The PDK used here is ASAP7 with modified .lib files: the timing, capacitance and power values were changed, while the .lef, .gds and wire RC files are unchanged. All results below are for the modified .lib, and differ from what the original PDK gives.

## config.mk

```make
export PLATFORM = asap7
export DESIGN_NAME = record_rr_arbiter_8
export DESIGN_NICKNAME = d
export VERILOG_FILES = /design/src/rtl/topsort_arb_pkg.sv /design/src/rtl/mux_8_to_1.sv /design/src/rtl/rr_pick_8.sv /design/src/rtl/record_rr_arbiter_8.sv
export SDC_FILE = /design/constraint.sdc
export NUM_CORES = 1
export LEC_CHECK = 0
export ABC_CLOCK_PERIOD_IN_PS = 2060
export BUFFER_PORTS_ARGS = -buffer_cell BUFx2_ASAP7_75t_R
export CORE_ASPECT_RATIO = 1.4
export CORE_MARGIN = 1
export CORE_UTILIZATION = 25
export CORNER = WC
export DETAILED_ROUTE_END_ITERATION = 10
export GPL_TIMING_DRIVEN = 0
export SLEW_MARGIN = 20
export SYNTH_ARGS = -nofsm -noshare
export SYNTH_HDL_FRONTEND = slang
export SYNTH_SLANG_ARGS = --single-unit
export WC_NLDM_LIB_FILES = /design/modified/asap7sc7p5t_AO_RVT_SS_nldm_211120.lib /design/modified/asap7sc7p5t_INVBUF_RVT_SS_nldm_220122.lib /design/modified/asap7sc7p5t_OA_RVT_SS_nldm_211120.lib /design/modified/asap7sc7p5t_SIMPLE_RVT_SS_nldm_211120.lib /design/modified/asap7sc7p5t_SEQ_RVT_SS_nldm_220123.lib
```

## constraint.sdc

```tcl
# times in ps, capacitances in fF
create_clock -name i_clk -period 2060 [get_ports i_clk]
set_clock_uncertainty 20 [all_clocks]
set_input_delay 309 -clock i_clk [delete_from_list [all_inputs] [get_ports i_clk]]
set_output_delay 309 -clock i_clk [all_outputs]
set_load 2 [all_outputs]
```

## src/rtl/topsort_arb_pkg.sv

```systemverilog
// Shared types and sizes for the 8-port record round-robin arbiter.
package topsort_arb_pkg;
  localparam int NUM_PORTS  = 8;
  localparam int PORT_IDX_W = 3;

  typedef enum logic {ARB_IDLE, ARB_LOCK} arb_state_e;
  typedef logic [PORT_IDX_W-1:0] port_idx_t;
endpackage

```

## src/rtl/mux_8_to_1.sv

```systemverilog
// Plain 8:1 record multiplexer.
module mux_8_to_1 #(
  parameter int WIDTH = 32
) (
  input  logic [2:0]       i_sel,
  input  logic [WIDTH-1:0] i_data_0,
  input  logic [WIDTH-1:0] i_data_1,
  input  logic [WIDTH-1:0] i_data_2,
  input  logic [WIDTH-1:0] i_data_3,
  input  logic [WIDTH-1:0] i_data_4,
  input  logic [WIDTH-1:0] i_data_5,
  input  logic [WIDTH-1:0] i_data_6,
  input  logic [WIDTH-1:0] i_data_7,
  output logic [WIDTH-1:0] o_data
);
  always_comb begin
    case (i_sel)
      3'd0:    o_data = i_data_0;
      3'd1:    o_data = i_data_1;
      3'd2:    o_data = i_data_2;
      3'd3:    o_data = i_data_3;
      3'd4:    o_data = i_data_4;
      3'd5:    o_data = i_data_5;
      3'd6:    o_data = i_data_6;
      default: o_data = i_data_7;
    endcase
  end
endmodule

```

## src/rtl/rr_pick_8.sv

```systemverilog
// Combinational round-robin pick: first set request at or after start, wrapping 7->0.
module rr_pick_8
  import topsort_arb_pkg::*;
(
  input  logic [NUM_PORTS-1:0] req,
  input  port_idx_t            start,
  output logic                 found,
  output port_idx_t            idx
);
  logic [NUM_PORTS-1:0] rot;
  port_idx_t            off;

  // Rotate so that start lands at bit 0, priority-encode, then rotate the index back.
  always_comb begin
    rot = '0;
    for (int i = 0; i < NUM_PORTS; i++)
      rot[i] = req[port_idx_t'(start + port_idx_t'(i))];
  end

  always_comb begin
    off = '0;
    for (int i = NUM_PORTS-1; i >= 0; i--)
      if (rot[i]) off = port_idx_t'(i);
  end

  assign found = |req;
  assign idx   = start + off;
endmodule

```

## src/rtl/record_rr_arbiter_8.sv

```systemverilog
// 8:1 record stream arbiter: round-robin with burst lock, registered valid/ready output.
// Optional per-port grant counters on o_grant_cnt when TOPSORT_ARB_STATS_EN is defined.
module record_rr_arbiter_8
  import topsort_arb_pkg::*;
#(
  parameter int RECORD_DATA_WIDTH = 32,
  parameter int BURST_LEN         = 4,
  parameter int STAT_CNT_WIDTH    = 32
) (
  input  logic                         i_clk,
  input  logic                         i_rst,
  input  logic [NUM_PORTS-1:0]         i_valid,
  input  logic [RECORD_DATA_WIDTH-1:0] i_data_0,
  input  logic [RECORD_DATA_WIDTH-1:0] i_data_1,
  input  logic [RECORD_DATA_WIDTH-1:0] i_data_2,
  input  logic [RECORD_DATA_WIDTH-1:0] i_data_3,
  input  logic [RECORD_DATA_WIDTH-1:0] i_data_4,
  input  logic [RECORD_DATA_WIDTH-1:0] i_data_5,
  input  logic [RECORD_DATA_WIDTH-1:0] i_data_6,
  input  logic [RECORD_DATA_WIDTH-1:0] i_data_7,
  output logic [NUM_PORTS-1:0]         o_ready,
  output logic                         o_valid,
  output logic [RECORD_DATA_WIDTH-1:0] o_data,
  output logic [PORT_IDX_W-1:0]        o_port,
  input  logic                         i_ready
`ifdef TOPSORT_ARB_STATS_EN
  ,output logic [NUM_PORTS*STAT_CNT_WIDTH-1:0] o_grant_cnt
`endif
);
  localparam int              BC_W      = $clog2(BURST_LEN + 1);
  localparam logic [BC_W-1:0] BURST_MAX = BC_W'(BURST_LEN);

  arb_state_e      state_q, state_d;
  port_idx_t       ptr_q, ptr_d, lock_q, lock_d;
  logic [BC_W-1:0] burst_q, burst_d;

  logic                         load_en, lock_hit, pick_found, grant_vld;
  port_idx_t                    pick_start, pick_idx, grant_idx;
  logic [RECORD_DATA_WIDTH-1:0] mux_data;

  assign load_en = !o_valid || i_ready;

  // A dropped lock searches from the port after it, so the release costs no cycle.
  assign lock_hit   = (state_q == ARB_LOCK) && i_valid[lock_q];
  assign pick_start = (state_q == ARB_LOCK) ? port_idx_t'(lock_q + 3'd1) : ptr_q;
  assign grant_vld  = lock_hit || pick_found;
  assign grant_idx  = lock_hit ? lock_q : pick_idx;

  rr_pick_8 u_pick (
    .req   (i_valid),
    .start (pick_start),
    .found (pick_found),
    .idx   (pick_idx)
  );

  mux_8_to_1 #(.WIDTH(RECORD_DATA_WIDTH)) u_mux (
    .i_sel    (grant_idx),
    .i_data_0 (i_data_0),
    .i_data_1 (i_data_1),
    .i_data_2 (i_data_2),
    .i_data_3 (i_data_3),
    .i_data_4 (i_data_4),
    .i_data_5 (i_data_5),
    .i_data_6 (i_data_6),
    .i_data_7 (i_data_7),
    .o_data   (mux_data)
  );

  always_ff @(posedge i_clk or posedge i_rst) begin
    if (i_rst) begin
      state_q <= ARB_IDLE;
      ptr_q   <= '0;
      lock_q  <= '0;
      burst_q <= '0;
    end else begin
      state_q <= state_d;
      ptr_q   <= ptr_d;
      lock_q  <= lock_d;
      burst_q <= burst_d;
    end
  end

  always_comb begin
    state_d = state_q;
    ptr_d   = ptr_q;
    lock_d  = lock_q;
    burst_d = burst_q;
    if (load_en) begin
      if (lock_hit) begin
        if (burst_q + 1'b1 == BURST_MAX) begin
          state_d = ARB_IDLE;
          ptr_d   = lock_q + 3'd1;
          burst_d = '0;
        end else begin
          burst_d = burst_q + 1'b1;
        end
      end else if (pick_found) begin
        if (BURST_LEN > 1) begin
          state_d = ARB_LOCK;
          lock_d  = pick_idx;
          burst_d = BC_W'(1);
        end else begin
          state_d = ARB_IDLE;
          ptr_d   = pick_idx + 3'd1;
        end
      end else begin
        state_d = ARB_IDLE;
        burst_d = '0;
      end
    end
  end

  always_comb begin
    o_ready = '0;
    if (load_en && grant_vld && !i_rst)
      o_ready = {{(NUM_PORTS-1){1'b0}}, 1'b1} << grant_idx;
  end

  always_ff @(posedge i_clk or posedge i_rst) begin
    if (i_rst) begin
      o_valid <= 1'b0;
      o_data  <= '0;
      o_port  <= '0;
    end else if (load_en) begin
      o_valid <= grant_vld;
      if (grant_vld) begin
        o_data <= mux_data;
        o_port <= grant_idx;
      end
    end
  end

`ifdef TOPSORT_ARB_STATS_EN
  for (genvar k = 0; k < NUM_PORTS; k++) begin : g_cnt
    logic [STAT_CNT_WIDTH-1:0] cnt_q;
    always_ff @(posedge i_clk or posedge i_rst) begin
      if (i_rst)
        cnt_q <= '0;
      else if (i_valid[k] && o_ready[k] && !(&cnt_q))
        cnt_q <= cnt_q + 1'b1;
    end
    assign o_grant_cnt[k*STAT_CNT_WIDTH +: STAT_CNT_WIDTH] = cnt_q;
  end
`else
  logic unused_stat;
  assign unused_stat = |STAT_CNT_WIDTH;
`endif
endmodule

```

## asap7_excerpts/config.mk

```make
# Some lines of asap7/config.mk
# A value set with ?= is a default, which the design's own settings replace.
export DONT_USE_CELLS          = *x1p*_ASAP7* *xp*_ASAP7*
export DONT_USE_CELLS          += SDF* ICG*
export PLACE_DENSITY ?= 0.60
export MIN_ROUTING_LAYER       ?= M2
export MIN_CLK_ROUTING_LAYER   ?= M4
export MAX_ROUTING_LAYER       ?= M7
```

## asap7_excerpts/tech.lef

```lef
# Some lines of asap7/lef/asap7_tech_1x_201209.lef
LAYER M1
  TYPE ROUTING ;
  DIRECTION VERTICAL ;
  PITCH 0.036 ;
  WIDTH 0.018 ;
END M1
LAYER M2
  TYPE ROUTING ;
  DIRECTION HORIZONTAL ;
  WIDTH 0.018 ;
  PITCH 0.045 0.036 ;
END M2
LAYER M3
  TYPE ROUTING ;
  DIRECTION VERTICAL ;
  PITCH 0.036 ;
  WIDTH 0.018 ;
END M3
LAYER M4
  TYPE ROUTING ;
  DIRECTION HORIZONTAL ;
  PITCH 0.048 ;
  WIDTH 0.024 ;
END M4
LAYER M5
  TYPE ROUTING ;
  DIRECTION VERTICAL ;
  PITCH 0.048 ;
  WIDTH 0.024 ;
END M5
LAYER M6
  TYPE ROUTING ;
  DIRECTION HORIZONTAL ;
  PITCH 0.064 ;
  WIDTH 0.032 ;
END M6
LAYER M7
  TYPE ROUTING ;
  DIRECTION VERTICAL ;
  PITCH 0.064 ;
  WIDTH 0.032 ;
  TYPE ROUTING ;
  DIRECTION VERTICAL ;
END M7
# Some lines of asap7/lef/asap7sc7p5t_28_R_1x_220121a.lef
SITE asap7sc7p5t
  CLASS CORE ;
  SIZE 0.054 BY 0.270 ;
END asap7sc7p5t
```

## asap7_excerpts/setRC.tcl

```tcl
# Some lines of asap7/setRC.tcl
# Resistance in kohm and capacitance in fF, per um of wire. Final timing uses extracted values instead.
set_layer_rc -layer M2 -resistance 4.62311E-02 -capacitance 1.84542E-01
set_layer_rc -layer M3 -resistance 3.63251E-02 -capacitance 1.53955E-01
set_layer_rc -layer M4 -resistance 2.03083E-02 -capacitance 1.89434E-01
set_layer_rc -layer M5 -resistance 1.93005E-02 -capacitance 1.71593E-01
set_layer_rc -layer M6 -resistance 1.18619E-02 -capacitance 1.76146E-01
set_layer_rc -layer M7 -resistance 1.25311E-02 -capacitance 1.47030E-01
set_wire_rc -signal -resistance 3.23151E-02 -capacitance 1.73323E-01
set_wire_rc -clock -resistance 5.13971E-02 -capacitance 1.44549E-01
```

## asap7_excerpts/modified/cells.lib

```liberty
/* modified .lib (not the original values) */
/* An excerpt, not the whole library; the values are the modified ones that the flow read. It holds,
   for a selection of cell families, the type with the most total area after synthesis of the first
   run. It also covers part of the worst setup path after layout of the first run. Some of that
   path's arcs have their delay table, with only the index points near the path's slews and loads.
   Of an arc's conditions, only those that set its delay on the path are kept. The other tables are
   samples, cut to their first index points. All files have the units and conditions of the first.
   Other cells, attributes and tables are omitted. */
/* /design/modified/asap7sc7p5t_AO_RVT_SS_nldm_211120.lib (modified) */
library (asap7sc7p5t_AO_RVT_SS_nldm_211120) {
  delay_model : table_lookup;
  capacitive_load_unit (1,ff);
  leakage_power_unit : "1pW";
  time_unit : "1ps";
  voltage_unit : "1V";
  nom_voltage : 0.63;
  lu_table_template (delay_template_7x7_x1) {
    variable_1 : input_net_transition;
    variable_2 : total_output_net_capacitance;
  }
  power_lut_template (power_template_7x7_x1) {
    variable_1 : input_transition_time;
    variable_2 : total_output_net_capacitance;
  }
  cell (AO21x1_ASAP7_75t_R) {
    area : 0.08748;
    leakage_power () {
      value : 2201.89;
    }
    pin (Y) {
      direction : output;
      function : "(A1 * A2) + (B)";
      timing () {
        related_pin : "A1";
        timing_sense : positive_unate;
        timing_type : combinational;
        cell_rise (delay_template_7x7_x1) {
          index_1 ("40, 80");
          index_2 ("1.44, 2.88, 5.76");
          values ( \
            "57.1103, 71.7031, 99.8619", \
            "66.9726, 81.7928, 110.254" \
          );
        }
      }
      internal_power () {
        related_pin : "B";
        when : "(!A1 * !A2)";
        rise_power (power_template_7x7_x1) {
          index_1 ("5, 10");
          index_2 ("0.72, 1.44");
          values ( \
            "0.0751363, 0.0776012", \
            "0.0729599, 0.0755201" \
          );
        }
      }
    }
    pin (A1) {
      direction : input;
      capacitance : 0.488781;
    }
    pin (A2) {
      direction : input;
      capacitance : 0.501839;
    }
    pin (B) {
      direction : input;
      capacitance : 0.502684;
    }
  }
}
/* /design/modified/asap7sc7p5t_INVBUF_RVT_SS_nldm_220122.lib (modified) */
library (asap7sc7p5t_INVBUF_RVT_SS_nldm_211120) {
  lu_table_template (delay_template_7x7_x1) {
    variable_1 : input_net_transition;
    variable_2 : total_output_net_capacitance;
  }
  cell (BUFx2_ASAP7_75t_R) {
    area : 0.0729;
    leakage_power () {
      value : 2244.22;
    }
    pin (Y) {
      direction : output;
      function : "A";
      timing () {
        related_pin : "A";
        timing_sense : positive_unate;
        timing_type : combinational;
        cell_rise (delay_template_7x7_x1) {
          index_1 ("20, 40, 80");
          index_2 ("1.44, 2.88, 5.76, 11.52");
          values ( \
            "43.6496, 51.3488, 65.4663, 92.7538", \
            "53.5849, 61.314, 75.4446, 102.61", \
            "68.4645, 76.4113, 90.727, 118.084" \
          );
        }
      }
    }
    pin (A) {
      direction : input;
      capacitance : 0.572345;
    }
  }
  cell (INVx1_ASAP7_75t_R) {
    area : 0.04374;
    leakage_power () {
      value : 1166.81;
    }
    pin (Y) {
      direction : output;
      function : "!A";
    }
    pin (A) {
      direction : input;
      capacitance : 0.509314;
    }
  }
  cell (INVx2_ASAP7_75t_R) {
    area : 0.05832;
    pin (Y) {
      direction : output;
      function : "!A";
      timing () {
        related_pin : "A";
        timing_sense : negative_unate;
        timing_type : combinational;
        cell_fall (delay_template_7x7_x1) {
          index_1 ("80, 160");
          index_2 ("2.88, 5.76, 11.52");
          values ( \
            "36.2278, 50.2355, 70.5767", \
            "49.0541, 68.7476, 97.612" \
          );
        }
      }
    }
    pin (A) {
      direction : input;
      capacitance : 0.976237;
    }
  }
}
/* /design/modified/asap7sc7p5t_OA_RVT_SS_nldm_211120.lib (modified) */
library (asap7sc7p5t_OA_RVT_SS_nldm_211120) {
  lu_table_template (delay_template_7x7_x1) {
    variable_1 : input_net_transition;
    variable_2 : total_output_net_capacitance;
  }
  power_lut_template (power_template_7x7_x1) {
    variable_1 : input_transition_time;
    variable_2 : total_output_net_capacitance;
  }
  cell (OA31x2_ASAP7_75t_R) {
    area : 0.2187;
    leakage_power () {
      value : 3426.04;
    }
    pin (Y) {
      direction : output;
      function : "(A1 * B1) + (A2 * B1) + (A3 * B1)";
      internal_power () {
        related_pin : "B1";
        when : "(!A1 * !A2 * A3)";
        rise_power (power_template_7x7_x1) {
          index_1 ("5, 10");
          index_2 ("1.44, 2.88, 5.76");
          values ( \
            "0.0840714, 0.0870641, 0.0901824", \
            "0.0833236, 0.0860893, 0.0893741" \
          );
        }
      }
    }
    pin (A1) {
      direction : input;
      capacitance : 0.7144;
    }
    pin (A2) {
      direction : input;
      capacitance : 0.718106;
    }
    pin (A3) {
      direction : input;
      capacitance : 0.873558;
    }
    pin (B1) {
      direction : input;
      capacitance : 0.405557;
    }
  }
  cell (OAI21x1_ASAP7_75t_R) {
    area : 0.11664;
    pin (Y) {
      direction : output;
      function : "(!A1 * !A2) + (!B)";
      timing () {
        related_pin : "A2";
        timing_sense : negative_unate;
        timing_type : combinational;
        cell_rise (delay_template_7x7_x1) {
          index_1 ("10, 20, 40");
          index_2 ("2.88, 5.76, 11.52");
          values ( \
            "42.8796, 68.8283, 120.575", \
            "46.4614, 72.5428, 124.367", \
            "53.7788, 79.7241, 131.581" \
          );
        }
      }
    }
    pin (A1) {
      direction : input;
      capacitance : 0.894569;
    }
    pin (A2) {
      direction : input;
      capacitance : 0.760699;
    }
    pin (B) {
      direction : input;
      capacitance : 1.01578;
    }
  }
}
/* /design/modified/asap7sc7p5t_SIMPLE_RVT_SS_nldm_211120.lib (modified) */
library (asap7sc7p5t_SIMPLE_RVT_SS_nldm_211120) {
  lu_table_template (delay_template_7x7_x1) {
    variable_1 : input_net_transition;
    variable_2 : total_output_net_capacitance;
  }
  cell (AND3x1_ASAP7_75t_R) {
    area : 0.08748;
    leakage_power () {
      value : 1628.42;
    }
    pin (Y) {
      direction : output;
      function : "(A * B * C)";
      timing () {
        related_pin : "B";
        timing_sense : positive_unate;
        timing_type : combinational;
        cell_rise (delay_template_7x7_x1) {
          index_1 ("40, 80, 160, 320");
          index_2 ("0.72, 1.44, 2.88");
          values ( \
            "56.3861, 64.2155, 77.9352", \
            "66.6291, 74.789, 88.8255", \
            "81.9086, 90.3625, 104.643", \
            "104.252, 113.463, 128.457" \
          );
        }
      }
    }
    pin (A) {
      direction : input;
      capacitance : 0.636455;
    }
    pin (B) {
      direction : input;
      capacitance : 0.592914;
    }
    pin (C) {
      direction : input;
      capacitance : 0.591998;
    }
  }
  cell (FAx1_ASAP7_75t_R) {
    area : 0.20412;
    leakage_power () {
      value : 3132.74;
    }
    pin (CON) {
      direction : output;
      function : "(!A * !B) + (!A * !CI) + (!B * !CI)";
    }
    pin (SN) {
      direction : output;
      function : "(A * B * !CI) + (A * !B * CI) + (!A * B * CI) + (!A * !B * !CI)";
      timing () {
        related_pin : "A";
        timing_sense : positive_unate;
        timing_type : combinational;
        when : "(B * !CI)";
        cell_fall (delay_template_7x7_x1) {
          index_1 ("20, 40");
          index_2 ("1.44, 2.88, 5.76");
          values ( \
            "83.3607, 126.677, 212.609", \
            "88.5509, 131.882, 218.293" \
          );
        }
      }
    }
    pin (A) {
      direction : input;
      capacitance : 1.86638;
    }
    pin (B) {
      direction : input;
      capacitance : 2.04214;
    }
    pin (CI) {
      direction : input;
      capacitance : 1.54967;
    }
  }
  cell (NAND2x1_ASAP7_75t_R) {
    area : 0.08748;
    leakage_power () {
      value : 1223.88;
    }
    pin (Y) {
      direction : output;
      function : "(!A) + (!B)";
      timing () {
        related_pin : "A";
        timing_sense : negative_unate;
        timing_type : combinational;
        cell_rise (delay_template_7x7_x1) {
          index_1 ("5, 10");
          index_2 ("0.72, 1.44");
          values ( \
            "13.8885, 18.2924", \
            "15.414, 19.8557" \
          );
        }
      }
    }
    pin (A) {
      direction : input;
      capacitance : 0.795413;
    }
    pin (B) {
      direction : input;
      capacitance : 0.795022;
    }
  }
  cell (NOR2x1_ASAP7_75t_R) {
    area : 0.08748;
    leakage_power () {
      value : 2502.18;
    }
    pin (Y) {
      direction : output;
      function : "(!A * !B)";
      timing () {
        related_pin : "B";
        timing_sense : negative_unate;
        timing_type : combinational;
        cell_fall (delay_template_7x7_x1) {
          index_1 ("20, 40, 80");
          index_2 ("0.72, 1.44, 2.88, 5.76");
          values ( \
            "12.9858, 16.196, 22.183, 34.0289", \
            "17.3021, 21.6734, 28.5009, 40.3586", \
            "23.4309, 29.5854, 38.9548, 53.2564" \
          );
        }
      }
    }
    pin (A) {
      direction : input;
      capacitance : 0.996617;
    }
    pin (B) {
      direction : input;
      capacitance : 1.01299;
    }
  }
  cell (OR4x1_ASAP7_75t_R) {
    area : 0.10206;
    leakage_power () {
      value : 1270.53;
    }
    pin (Y) {
      direction : output;
      function : "(A) + (B) + (C) + (D)";
      timing () {
        related_pin : "A";
        timing_sense : positive_unate;
        timing_type : combinational;
        cell_rise (delay_template_7x7_x1) {
          index_1 ("5, 10");
          index_2 ("0.72, 1.44, 2.88");
          values ( \
            "17.7865, 22.289, 30.9148", \
            "19.5156, 24.0189, 32.6916" \
          );
        }
      }
    }
    pin (A) {
      direction : input;
      capacitance : 0.44873;
    }
    pin (B) {
      direction : input;
      capacitance : 0.413003;
    }
    pin (C) {
      direction : input;
      capacitance : 0.409741;
    }
    pin (D) {
      direction : input;
      capacitance : 0.425206;
    }
  }
  cell (TIEHIx1_ASAP7_75t_R) {
    area : 0.04374;
    leakage_power () {
      value : 1.30908;
    }
    pin (H) {
      direction : output;
      function : "1";
    }
  }
  cell (XNOR2x2_ASAP7_75t_R) {
    area : 0.16038;
    leakage_power () {
      value : 5182.34;
    }
    pin (Y) {
      direction : output;
      function : "(A * B) + (!A * !B)";
    }
    pin (A) {
      direction : input;
      capacitance : 1.01045;
    }
    pin (B) {
      direction : input;
      capacitance : 0.961846;
    }
  }
  cell (XOR2x2_ASAP7_75t_R) {
    area : 0.16038;
    pin (Y) {
      direction : output;
      function : "(A * !B) + (!A * B)";
      timing () {
        related_pin : "A";
        timing_sense : positive_unate;
        timing_type : combinational;
        when : "!B";
        cell_fall (delay_template_7x7_x1) {
          index_1 ("20, 40");
          index_2 ("1.44, 2.88, 5.76");
          values ( \
            "48.3512, 54.4782, 64.3817", \
            "55.4526, 61.5096, 71.4106" \
          );
        }
      }
    }
    pin (A) {
      direction : input;
      capacitance : 0.948926;
    }
    pin (B) {
      direction : input;
      capacitance : 1.00929;
    }
  }
}
/* /design/modified/asap7sc7p5t_SEQ_RVT_SS_nldm_220123.lib (modified) */
library (asap7sc7p5t_SEQ_RVT_SS_nldm_220123) {
  lu_table_template (delay_template_7x7) {
    variable_1 : input_net_transition;
    variable_2 : total_output_net_capacitance;
  }
  power_lut_template (passive_power_template_7x1) {
    variable_1 : input_transition_time;
  }
  cell (DFFASRHQNx1_ASAP7_75t_R) {
    area : 0.37908;
    leakage_power () {
      value : 6567.2;
    }
    pin (QN) {
      direction : output;
      function : "IQN";
      timing () {
        related_pin : "CLK";
        timing_sense : non_unate;
        timing_type : rising_edge;
        cell_fall (delay_template_7x7) {
          index_1 ("10, 20, 40, 80");
          index_2 ("1.44, 2.88, 5.76");
          values ( \
            "102.538, 118.44, 141.44", \
            "106.657, 122.565, 145.575", \
            "114.39, 130.309, 153.303", \
            "126.768, 142.688, 165.706" \
          );
        }
      }
    }
    pin (CLK) {
      direction : input;
      capacitance : 0.360205;
      internal_power () {
        when : "(!D * !RESETN * !SETN * !QN)";
        rise_power (passive_power_template_7x1) {
          index_1 ("5, 10");
          values ( \
            "0.197409, 0.195947" \
          );
        }
      }
    }
    pin (D) {
      direction : input;
      capacitance : 0.438083;
    }
    pin (RESETN) {
      direction : input;
      capacitance : 0.584341;
    }
    pin (SETN) {
      direction : input;
      capacitance : 0.85192;
    }
    ff (IQN,IQNN) {
      clear : "!SETN";
      clocked_on : "CLK";
      next_state : "!D";
      preset : "!RESETN";
    }
  }
}
```

The following results are with the modified .lib, not the original.
== The excerpt's cells in the synthesized netlist of the first run ==
Cells by type
  DFFASRHQNx1: count 46, area of all instances 17.438 um^2
  OA31x2: count 48, area of all instances 10.498 um^2
  AO21x1: count 75, area of all instances 6.561 um^2
  AND3x1: count 51, area of all instances 4.461 um^2
  BUFx2: count 55, area of all instances 4.010 um^2
  INVx1: count 53, area of all instances 2.318 um^2
  OR4x1: count 22, area of all instances 2.245 um^2
  NAND2x1: count 18, area of all instances 1.575 um^2
  OAI21x1: count 8, area of all instances 0.933 um^2
  NOR2x1: count 10, area of all instances 0.875 um^2
  XNOR2x2: count 2, area of all instances 0.321 um^2
  XOR2x2: count 2, area of all instances 0.321 um^2
  FAx1: count 1, area of all instances 0.204 um^2
  INVx2: count 1, area of all instances 0.058 um^2
  TIEHIx1: count 1, area of all instances 0.044 um^2
  other types (23): count 256, area of all instances 31.230 um^2
  all cells: count 649, area of all instances 83.091 um^2

== Worst setup path after layout of the first run, arc by arc ==
Extracted parasitics: loads include the wires, and delays are computed at the effective capacitance, not at the whole load.
Start of the path
  path kind: flip-flop to output port
  launch clock arrival: 108.3 ps
Arcs
  DFFASRHQNx1: pins CLK->QN, transitions rise->fall, input wire delay 0.0 ps, input transition 36.6 ps, fanout 2, load 1.81 fF, arc delay 117.1 ps, arrival at the output 225.4 ps
  BUFx6f: pins A->Y, transitions fall->fall, input wire delay 0.1 ps, input transition 55.2 ps, fanout 10, load 8.06 fF, arc delay 65.8 ps, arrival at the output 291.3 ps
  XOR2x2: pins A->Y, transitions fall->fall, input wire delay 0.9 ps, input transition 33.2 ps, fanout 4, load 2.52 fF, arc delay 57.5 ps, arrival at the output 349.7 ps
  OAI21x1: pins A2->Y, transitions fall->rise, input wire delay 0.2 ps, input transition 28.5 ps, fanout 6, load 4.28 fF, arc delay 62.0 ps, arrival at the output 411.9 ps
  INVx2: pins A->Y, transitions rise->fall, input wire delay 0.3 ps, input transition 125.4 ps, fanout 6, load 4.57 fF, arc delay 53.3 ps, arrival at the output 465.5 ps
  BUFx6f: pins A->Y, transitions fall->fall, input wire delay 0.6 ps, input transition 63.3 ps, fanout 10, load 9.75 fF, arc delay 71.1 ps, arrival at the output 537.2 ps
  OAI21x1: pins B->Y, transitions fall->rise, input wire delay 1.2 ps, input transition 38.9 ps, fanout 3, load 2.23 fF, arc delay 35.0 ps, arrival at the output 573.4 ps
  AO211x2: pins A1->Y, transitions rise->rise, input wire delay 0.1 ps, input transition 66.1 ps, fanout 2, load 1.53 fF, arc delay 88.3 ps, arrival at the output 661.8 ps
  AO221x1: pins B1->Y, transitions rise->rise, input wire delay 0.2 ps, input transition 33.3 ps, fanout 1, load 0.93 fF, arc delay 66.7 ps, arrival at the output 728.7 ps
  AO211x2: pins A1->Y, transitions rise->rise, input wire delay 0.1 ps, input transition 36.5 ps, fanout 3, load 2.37 fF, arc delay 79.7 ps, arrival at the output 808.5 ps
  AO21x1: pins A1->Y, transitions rise->rise, input wire delay 0.3 ps, input transition 41.4 ps, fanout 2, load 2.30 fF, arc delay 66.1 ps, arrival at the output 874.9 ps
  NOR2x1: pins B->Y, transitions rise->fall, input wire delay 0.1 ps, input transition 60.9 ps, fanout 1, load 2.08 fF, arc delay 29.4 ps, arrival at the output 904.4 ps
  FAx1: pins A->SN, transitions fall->fall, input wire delay 0.2 ps, input transition 36.7 ps, fanout 3, load 2.45 fF, arc delay 117.2 ps, arrival at the output 1021.8 ps
  AND2x2: pins A->Y, transitions fall->fall, input wire delay 0.4 ps, input transition 119.4 ps, fanout 2, load 1.65 fF, arc delay 84.7 ps, arrival at the output 1106.8 ps
  AOI21x1: pins B->Y, transitions fall->rise, input wire delay 0.1 ps, input transition 27.3 ps, fanout 8, load 5.26 fF, arc delay 76.8 ps, arrival at the output 1183.7 ps
  OA211x2: pins C->Y, transitions rise->rise, input wire delay 0.4 ps, input transition 169.7 ps, fanout 4, load 3.24 fF, arc delay 102.9 ps, arrival at the output 1287.0 ps
  BUFx3: pins A->Y, transitions rise->rise, input wire delay 0.2 ps, input transition 53.8 ps, fanout 10, load 8.28 fF, arc delay 77.2 ps, arrival at the output 1364.4 ps
  BUFx2: pins A->Y, transitions rise->rise, input wire delay 0.8 ps, input transition 69.0 ps, fanout 10, load 9.49 fF, arc delay 102.9 ps, arrival at the output 1468.1 ps
  AND3x1: pins B->Y, transitions rise->rise, input wire delay 0.6 ps, input transition 112.4 ps, fanout 1, load 0.60 fF, arc delay 71.4 ps, arrival at the output 1540.1 ps
  BUFx2: pins A->Y, transitions rise->rise, input wire delay 0.0 ps, input transition 27.9 ps, fanout 1, load 2.29 fF, arc delay 52.1 ps, arrival at the output 1592.2 ps
At the end point
  arrival time: 1592.4 ps
  data required time: 1731.0 ps
  slack: 138.6 ps

The following results are with the modified .lib, not the original.
==> results.ini, run 1 <==
[floorplanning]
initial_core_util=0.2540
dieWidth_um=17.41
core.rowCount=79
core_um2=327.1
die_y_um=23.57
ios=311
die_area_um2=410.3

[routing]
drt_iter0_drc=173
routedWlPerCell_um=2.986
ant_nets=0
drc=0
vias=8779
finalWirelength_um=3500
dr.pass1.iters=4
via_per_inst=7.491

[cts]
cts_setup_buffers=0
cts_tree=done
root_buffer=BUFx8
cts-resized-gates=0
cts-hold-fix-buffers=0
cts.htree.levels=2
clock_latency_ps=109
clk_path_buf_depth=2
cts_buffers=5
clock_sinks=46
clk_pin_slew_ps=37

[sta]
relSlewSlack=0.4007
maxSlewViolCount=0
finalSetupViolations=0
hold_viol_final=0
setup_slack_ps=138.6
max_freq_mhz=520.5
layout_min_cycle_time_ps=1921
period_share=0.9327
hold_slack_ps=100.1
worstMarginPinSlew_ps=191.8
rsz0062_at_grt=false
fin_tns_setup_ps=0

[global_route]
grt_max_degree=23
grt_remaining_overflow=0
grt_pass1_wl_um=4894
gr-usage-all-layers=0.09859
grt_pass1_vias=8217

[synthesis]
synthDominantCellAreaShare=0.2099
synth-main-ff-cell=DFFASRHQNx1
syn_inst=649
yosysTopAreaCell=DFFASRHQNx1
synth.most_common_cell=AO21x1
synth_cell_types=38
synth_commonest_cells=75 x AO21x1, 55 x BUFx2, 53 x INVx1, 51 x AND3x1, 48 x OA31x2
syn_area_um2=83.09
synth_area_leaders=DFFASRHQNx1 21%, OA31x2 13%, AO21x1 7.9%
ys_seq_elements=46
syn_avg_cell_area_um2=0.1280
synth_warnings=1
ys_seq_area_frac=0.2099
async_flop_share=1.000

[placed_design]
post-place-ws_ps=213.1
hpwl_um=2979
routabilityCongestion=0.5912
postPlaceCellArea_um2=112.8
portBuffers=310

[worst_setup_path]
critPathSlowestCell=FAx1
path_cells=BUFx6f, XOR2x2, OAI21x1, INVx2, BUFx6f, OAI21x1, AO211x2, AO221x1, AO211x2, AO21x1, NOR2x1, FAx1, AND2x2, AOI21x1, OA211x2, BUFx3, BUFx2, AND3x1, BUFx2
worst_ep_arrival_time_ps=1592
critPathBufInv=6
worstSetupPathType=reg -> out
cp-end-kind=output port
critical-path-max-stage-delay_ps=117
critical-path-top-delay-family=compound AO/OA/AOI/OAI gates
crit_required_ps=1731
worstPathMaxFanout=10
critPathLaunchType=register

[worst_hold_path]
hold_class=reg -> reg

[run]
max_cap_viol_count=0

[run_status]
status=complete, no violations

[cells_and_area]
nets=1281
fillers=1704
seq_area_um2=17.44
area_growth_pct=37.08
design_area_um2=113.9
multi_input_area_um2=57.53
antenna_cells=0
drive_above_1_share=0.5621

cells in the final DEF (no fill, tap or decap), types with 3 or more instances in the layout:
cell and instances:
AND2x2 12, TIEHIx1 46, OR4x1 22, BUFx3 11
NAND3x1 4, OAI21x1 8, INVx1 53, AO32x1 39
BUFx2 365, AO211x2 5, OA211x2 40, AO22x1 3
OA21x2 46, AND4x1 10, NOR2x1 10, OR3x1 11
AO222x2 12, AOI211x1 8, AO221x1 32, BUFx8 5
AO21x1 75, NAND2x1 18, OA31x2 48, DFFASRHQNx1 46
BUFx6f 5, AND3x1 51, OR2x2 7
worst min-delay path, delay by kind of cell, from the launching register on:
family	cells	cell delay, ps
DFF	1	101
AOI/OAI and AO/OA	1	34
and+or+nand+nor	1	16
worst paths after layout:
path | start | to | slack (ps) | cells past startpoint
max in group asynchronous | i_rst | lock_q[0]$_DFFE_PP0P_ | 1729 | 3
min in group asynchronous | i_rst | o_data[27]$_DFFE_PP0P_ | 191 | 2
worst min register to register | ptr_q[1]$_DFFE_PP0P_ | ptr_q[1]$_DFFE_PP0P_ | 100 | 2
worst max register to register | lock_q[0]$_DFFE_PP0P_ | o_data[31]$_DFFE_PP0P_ | 479 | 19
worst min-delay path | ptr_q[1]$_DFFE_PP0P_ | ptr_q[1]$_DFFE_PP0P_ | 100 | 2
worst max-delay path | lock_q[0]$_DFFE_PP0P_ | o_ready[2] | 139 | 19
layout make-up:
cell class / count / share of cell area
Clock buffer: 6 / 0.008705
Timing Repair Buffer: 312 / 0.2025
Multi-Input combinational cell: 477 / 0.5051
Sequential cell: 46 / 0.1531
Clock inverter: 2 / 0.001280
Tie cell: 46 / 0.01767
Tap cell: 158 / 0.04045
Buffer: 71 / 0.05005
Inverter: 54 / 0.02112
cell families (layout without fill, tap and decap cells):
| kind of cell | Yosys count | after routing | synth area share |
|---|---|---|---|
| AO/OA/AOI/OAI | 321 | 321 | 0.5104 |
| other | 1 | 46 | 0.0005264 |
| adder cells (fa/ha/maj) | 1 | 1 | 0.002457 |
| XOR/XNOR | 4 | 4 | 0.007721 |
| flip-flops | 46 | 46 | 0.2099 |
| AND/OR/NAND/NOR | 151 | 151 | 0.1718 |
| buffers and inverters | 125 | 445 | 0.09721 |
flip-flops by register name (all words and copies together) (netlist names):
register and cells:
o_port 3, ptr_q 3, o_valid 1, lock_q 3
state_q 1, burst_q 3, o_data 32
per-stage QoR:
stage	std cells	utilization
3_3_place_gp	1162	0.3432
4_1_cts	1172	0.3482
3_5_place_dp	1164	0.3447
5_1_grt	1172	0.3482
6_report	1172	0.3482
2_1_floorplan	694	-
layer usage:
layer,track usage,wire length (um),vias to the layer above
M2,0.1970,1156,4651
M1,-,-,3243
M7,0,0,-
M3,0.2007,1660,681
M6,0,0,0
M4,0.03008,374,204
M5,0.05453,309,0
Power of run 1 is not shown: default switching activity piles up to over one toggle a cycle in this logic, so the estimate is an artifact.
==> run 2: changes to the inputs <==
--- a/config.mk
+++ b/config.mk
@@ -8,7 +8,7 @@
 export ABC_CLOCK_PERIOD_IN_PS = 2060
 export BUFFER_PORTS_ARGS = -buffer_cell BUFx2_ASAP7_75t_R
 export CORE_ASPECT_RATIO = 1.4
-export CORE_MARGIN = 1
+export CORE_MARGIN = 1.2
 export CORE_UTILIZATION = 25
 export CORNER = WC
 export DETAILED_ROUTE_END_ITERATION = 10
The following results are with the modified .lib, not the original.
==> run 2 against run 1 <==
Effect of this change: sequential share of layout area stayed put; flip-flop and latch count stayed put; cell count stayed put; design area stayed put; clock-buffer cell count stayed put; via count is 0.17% higher; register-to-register slack worse by 11 ps; core utilization stayed put; critical path type unchanged; critical endpoint is now o_ready[4].
==> results.ini, run 2 (same netlist as run 1, synthesis figures left out) <==
[run_status]
status=complete, no violations

[placed_design]
postPlaceCellArea_um2=112.8  ; unchanged
hpwl_um=3044  ; +2.2%
portBuffers=310  ; unchanged
routabilityCongestion=0.6256  ; +5.8%

[cells_and_area]
seq_area_um2=17.44  ; unchanged
drive_above_1_share=0.5621  ; unchanged
design_area_um2=113.9  ; unchanged
area_growth_pct=37.08  ; unchanged
nets=1281  ; unchanged
fillers=1750  ; +2.7%
largest_reg_flops=32  ; unchanged
final_cell_mix=365 x BUFx2, 75 x AO21x1, 53 x INVx1, 51 x AND3x1, 48 x OA31x2
antenna_cells=0  ; unchanged
layout_commonest_cell=BUFx2
multi_input_area_um2=57.53  ; unchanged
largest-register=o_data

[cts]
cts_setup_buffers=0  ; unchanged
clk_pin_slew_ps=36  ; about the same
clock_sinks=46  ; unchanged
cts.htree.levels=2  ; unchanged
cts_buffers=5  ; unchanged
clk_path_buf_depth=2  ; unchanged
clock_latency_ps=109  ; about the same
cts_tree=done
cts-hold-fix-buffers=0  ; unchanged
root_buffer=BUFx8
cts-resized-gates=0  ; unchanged

[global_route]
grt_max_degree=23  ; unchanged
gr-usage-all-layers=0.09676  ; -0.001837
grt_pass1_wl_um=5076  ; +3.7%
grt_remaining_overflow=0  ; unchanged
grt_pass1_vias=8409  ; +2.3%

[worst_hold_path]
hold_class=reg -> reg

[floorplanning]
core.rowCount=79  ; unchanged
die_area_um2=426.8  ; +4.0%
ios=311  ; unchanged
dieWidth_um=17.81  ; +2.3%
initial_core_util=0.2540  ; unchanged
core_um2=327.1  ; unchanged
die_y_um=23.97  ; +1.7%

[worst_setup_path]
cp-end-kind=output port
worstPathMaxFanout=10  ; unchanged
crit_required_ps=1731  ; about the same
worst_ep_arrival_time_ps=1596  ; +3 ps
critPathLaunchType=register
worstSetupPathType=reg -> out

[routing]
finalWirelength_um=3562  ; +1.8%
drt_iter0_drc=199  ; +15%
drc=0  ; unchanged
dr.pass1.iters=4  ; unchanged
wl_m3_um=1703  ; +2.6%
ant_nets=0  ; unchanged
via_per_inst=7.503  ; +0.17%
routedWlPerCell_um=3.039  ; +1.8%
top_layer=M7
dr_wl_m4_um=389  ; +4.0%
vias=8794  ; +0.17%
wirelength_m2_um=1174  ; +1.6%

[sta]
finalSetupViolations=0  ; unchanged
worstMarginPinSlew_ps=193.6  ; +1.856 ps
max_freq_mhz=519.6  ; -0.16%
relSlewSlack=0.3949  ; -0.005799
period_share=0.9343  ; +0.001540
fin_tns_setup_ps=0  ; unchanged
hold_viol_final=0  ; unchanged
layout_min_cycle_time_ps=1925  ; +3.173 ps
maxSlewViolCount=0  ; unchanged
rsz0062_at_grt=false

[run]
max_cap_viol_count=0  ; unchanged

-- run 2: stage by stage --
step	utilization	cells	setup slack (ps)	hold WS, ps
after floorplan	-	694	465.2	91.88
after global placement	0.3432	1162	216.3	95.73
after detailed placement	0.3447	1164	218.0	96.73
after CTS	0.3482	1172	124.1	97.52
after global routing	0.3482	1172	69.17	101.5
final	0.3482	1172	135.4	98.02
-- run 2: per-layer routing --
metal,track usage,up-vias
M7,0,-
M6,0,2
M5,0.05007,2
M4,0.03990,207
M3,0.1979,637
M2,0.1853,4703
M1,-,3243
-- run 2: worst max-delay path, stage by stage, from the launching register on --
cell,delay (ps)
DFFASRHQNx1,120
BUFx6f,67
XOR2x2,58
OAI21x1,65
INVx2,54
BUFx6f,72
OAI21x1,35
AO211x2,89
AO221x1,66
AO211x2,78
AO21x1,67
NOR2x1,30
FAx1,112
AND2x2,83
AOI21x1,77
OAI22x1,117
BUFx3,107
BUFx3,81
AND3x1,48
BUFx2,53
-- run 2: final cells by class --
class,instances,share of cell area
well taps,158,0.04045
clock buffers,6,0.008705
repair buffers,312,0.2025
flip-flops and latches,46,0.1531
multi-input cells,477,0.5051
plain buffers,71,0.05005
tie cells,46,0.01767
clock inverters,2,0.001280
inverters,54,0.02112
-- run 2: final timing paths --
kind	startpoint	end	slack, ps	cells after the start
setup / recovery	lock_q[0]$_DFFE_PP0P_	o_ready[4]	135	19
hold / removal	burst_q[2]$_DFFE_PP0P_	burst_q[2]$_DFFE_PP0P_	98	2
setup reg to reg	lock_q[0]$_DFFE_PP0P_	o_data[10]$_DFFE_PP0P_	468	19
hold reg to reg	burst_q[2]$_DFFE_PP0P_	burst_q[2]$_DFFE_PP0P_	98	2
max in group asynchronous	i_rst	o_data[29]$_DFFE_PP0P_	1729	3
min in group asynchronous	i_rst	o_data[27]$_DFFE_PP0P_	188	2
Power of run 2 is left out for the same reason.
==> run 3: changes to the inputs <==
--- a/config.mk
+++ b/config.mk
@@ -5,7 +5,7 @@
 export SDC_FILE = /design/constraint.sdc
 export NUM_CORES = 1
 export LEC_CHECK = 0
-export ABC_CLOCK_PERIOD_IN_PS = 2060
+export ABC_CLOCK_PERIOD_IN_PS = 1840
 export BUFFER_PORTS_ARGS = -buffer_cell BUFx2_ASAP7_75t_R
 export CORE_ASPECT_RATIO = 1.4
 export CORE_MARGIN = 1.2
==> constraint.sdc (replaced) <==
# times in ps, capacitances in fF
create_clock -name i_clk -period 1840 [get_ports i_clk]
set_clock_uncertainty 20 [all_clocks]
set_input_delay 276 -clock i_clk [delete_from_list [all_inputs] [get_ports i_clk]]
set_output_delay 276 -clock i_clk [all_outputs]
set_load 2 [all_outputs]
The following results are with the modified .lib, not the original.
==> run 3 against run 2 <==
Effect of this change: global-route usage about the same; flip-flop and latch count stayed put; critical path depth is 2 lower; routed wire length about the same; sequential share of layout area fell by 0.064 points; hold slack worse by 0.39 ps; die area unchanged; clock-buffer cell count unchanged; register-to-register slack worse by 180 ps; via count increased by 0.61%; critical path type unchanged; critical endpoint is now o_ready[3].
==> results.ini, run 3 (same netlist as run 1, synthesis figures left out) <==
[run_status]
status=complete, no violations

[cells_and_area]
final_cell_mix=372 x BUFx2, 75 x AO21x1, 53 x INVx1, 51 x AND3x1, 48 x OA31x2
antenna_cells=0  ; unchanged
area_growth_pct=37.66
fillers=1756  ; +0.34%
largest_reg_flops=32  ; unchanged
design_area_um2=114.4  ; +0.42%
layout_commonest_cell=BUFx2
largest-register=o_data
multi_input_area_um2=57.53  ; unchanged
nets=1287  ; +0.47%
seq_area_um2=17.44  ; unchanged
drive_above_1_share=0.5647  ; +0.002576

[worst_hold_path]
whs_path_depth=2  ; unchanged
hold_class=reg -> reg
min_to=burst_q[2]$_DFFE_PP0P_
hp-start=burst_q[2]$_DFFE_PP0P_

[cts]
cts_tree=done
clk_pin_slew_ps=36  ; about the same
clock_latency_ps=109  ; about the same
clock_sinks=46  ; unchanged
clk_path_buf_depth=2  ; unchanged
root_buffer=BUFx8
cts.htree.levels=2  ; unchanged
cts_buffers=5  ; unchanged

[global_route]
gr-usage-all-layers=0.09677  ; about the same
grt_max_degree=23  ; unchanged
grt_pass1_vias=8412  ; +0.036%
grt_remaining_overflow=0  ; unchanged
grt_pass1_wl_um=5078  ; about the same

[run]
max_cap_viol_count=0  ; unchanged

[sta]
hold_viol_final=0  ; unchanged
layout_min_cycle_time_ps=1776
finalSetupViolations=0  ; unchanged
max_freq_mhz=563.2
fin_tns_setup_ps=0  ; unchanged
rsz0062_at_grt=false
relSlewSlack=0.4058  ; +0.01092
maxSlewViolCount=0  ; unchanged
period_share=0.9650
worstMarginPinSlew_ps=190.1  ; -3.494 ps

[routing]
ant_nets=0  ; unchanged
drc=0  ; unchanged
via_per_inst=7.511  ; +0.10%
routedWlPerCell_um=3.023  ; -0.54%
dr_wl_m4_um=401  ; +3.1%
wl_m3_um=1712  ; +0.53%
wirelength_m2_um=1153  ; -1.8%
vias=8848  ; +0.61%
drt_iter0_drc=207  ; +4.0%
dr.pass1.iters=4  ; unchanged
top_layer=M7
finalWirelength_um=3561  ; about the same

[placed_design]
portBuffers=310  ; unchanged
postPlaceCellArea_um2=112.8  ; unchanged
hpwl_um=3044  ; unchanged
routabilityCongestion=0.6256  ; unchanged

[worst_setup_path]
critPathLaunchType=register
ff2ff_setup_slack_ps=292  ; -177 ps
cp-end-kind=output port
worst_ep_arrival_time_ps=1480  ; -116 ps
ff2ff_path_depth=19  ; unchanged
worst_r2r_endpoint=o_data[10]$_DFFE_PP0P_
crit_required_ps=1544  ; -187 ps
timing.rr.start=lock_q[0]$_DFFE_PP0P_
worstSetupPathType=reg -> out
worstPathMaxFanout=19  ; +9

[floorplanning]
initial_core_util=0.2540  ; unchanged
die_area_um2=426.8  ; unchanged
ios=311  ; unchanged
core.rowCount=79  ; unchanged
die_y_um=23.97  ; unchanged
core_um2=327.1  ; unchanged
dieWidth_um=17.81  ; unchanged

## run 3: cell count changes in the layout (fill, tap and decap cells not counted)
cell	delta
BUFx2	+7
BUFx3	-2
BUFx6f	+1
## run 3: critical path, cell delays in order, from the launching register on
cell,delay [ps]
DFFASRHQNx1,120
BUFx6f,67
XOR2x2,57
OAI21x1,64
INVx2,54
AO221x1,98
AO22x1,81
AO221x1,79
AO211x2,67
AO21x1,71
NOR2x1,27
FAx1,113
AND2x2,79
AOI21x1,59
OA211x2,95
BUFx3,101
AND3x1,75
BUFx2,53
## run 3: routing by layer
metal	up-vias	global-route usage
M7	-	0
M6	2	0
M5	2	0.05007
M4	205	0.03963
M3	672	0.1987
M2	4712	0.1846
M1	3255	-
## run 3: worst max path at each step
stage	slack, ps	cells after the start	start	to
global placement	62	17	i_valid[3]	o_ready[2]
CTS	2	19	lock_q[0]$_DFFE_PP0P_	o_ready[0]
detailed placement	64	17	i_valid[3]	o_ready[3]
global route	4	17	lock_q[0]$_DFFE_PP0P_	o_ready[3]
finish	64	17	lock_q[0]$_DFFE_PP0P_	o_ready[3]
floorplan	291	18	lock_q[0]$_DFFE_PP0P_	o_ready[2]
## run 3: layout make-up
cell class	instances	area share
buffer	69	0.04895
clock inverter	2	0.001275
sequential	46	0.1525
clock buffer	6	0.008668
multi-input combinational	477	0.5030
tie	46	0.01759
inverter	54	0.02103
tap	158	0.04028
timing repair buffer	320	0.2068
## run 3: repair_timing
| action | in CTS | in global routing |
|---|---|---|
| resized for setup | 0 | 2 |
| pin swaps | 2 | 4 |
| hold buffers | 0 | 0 |
| setup buffers | 3 | 5 |
| endpoints found under the setup margin | 8 | 8 |
## run 3: stage by stage
| stage | util | hold slack, ps | setup WS (ps) | std cells |
|---|---|---|---|---|
| floorplan | - | 91.88 | 290.6 | 694 |
| global placement | 0.3432 | 95.73 | 62.32 | 1162 |
| detailed placement | 0.3447 | 96.73 | 64.02 | 1164 |
| CTS | 0.3486 | 97.52 | 1.515 | 1174 |
| global route | 0.3497 | 101.5 | 3.678 | 1178 |
| finish | 0.3497 | 97.64 | 64.40 | 1178 |
Power of run 3 is left out for the same reason.
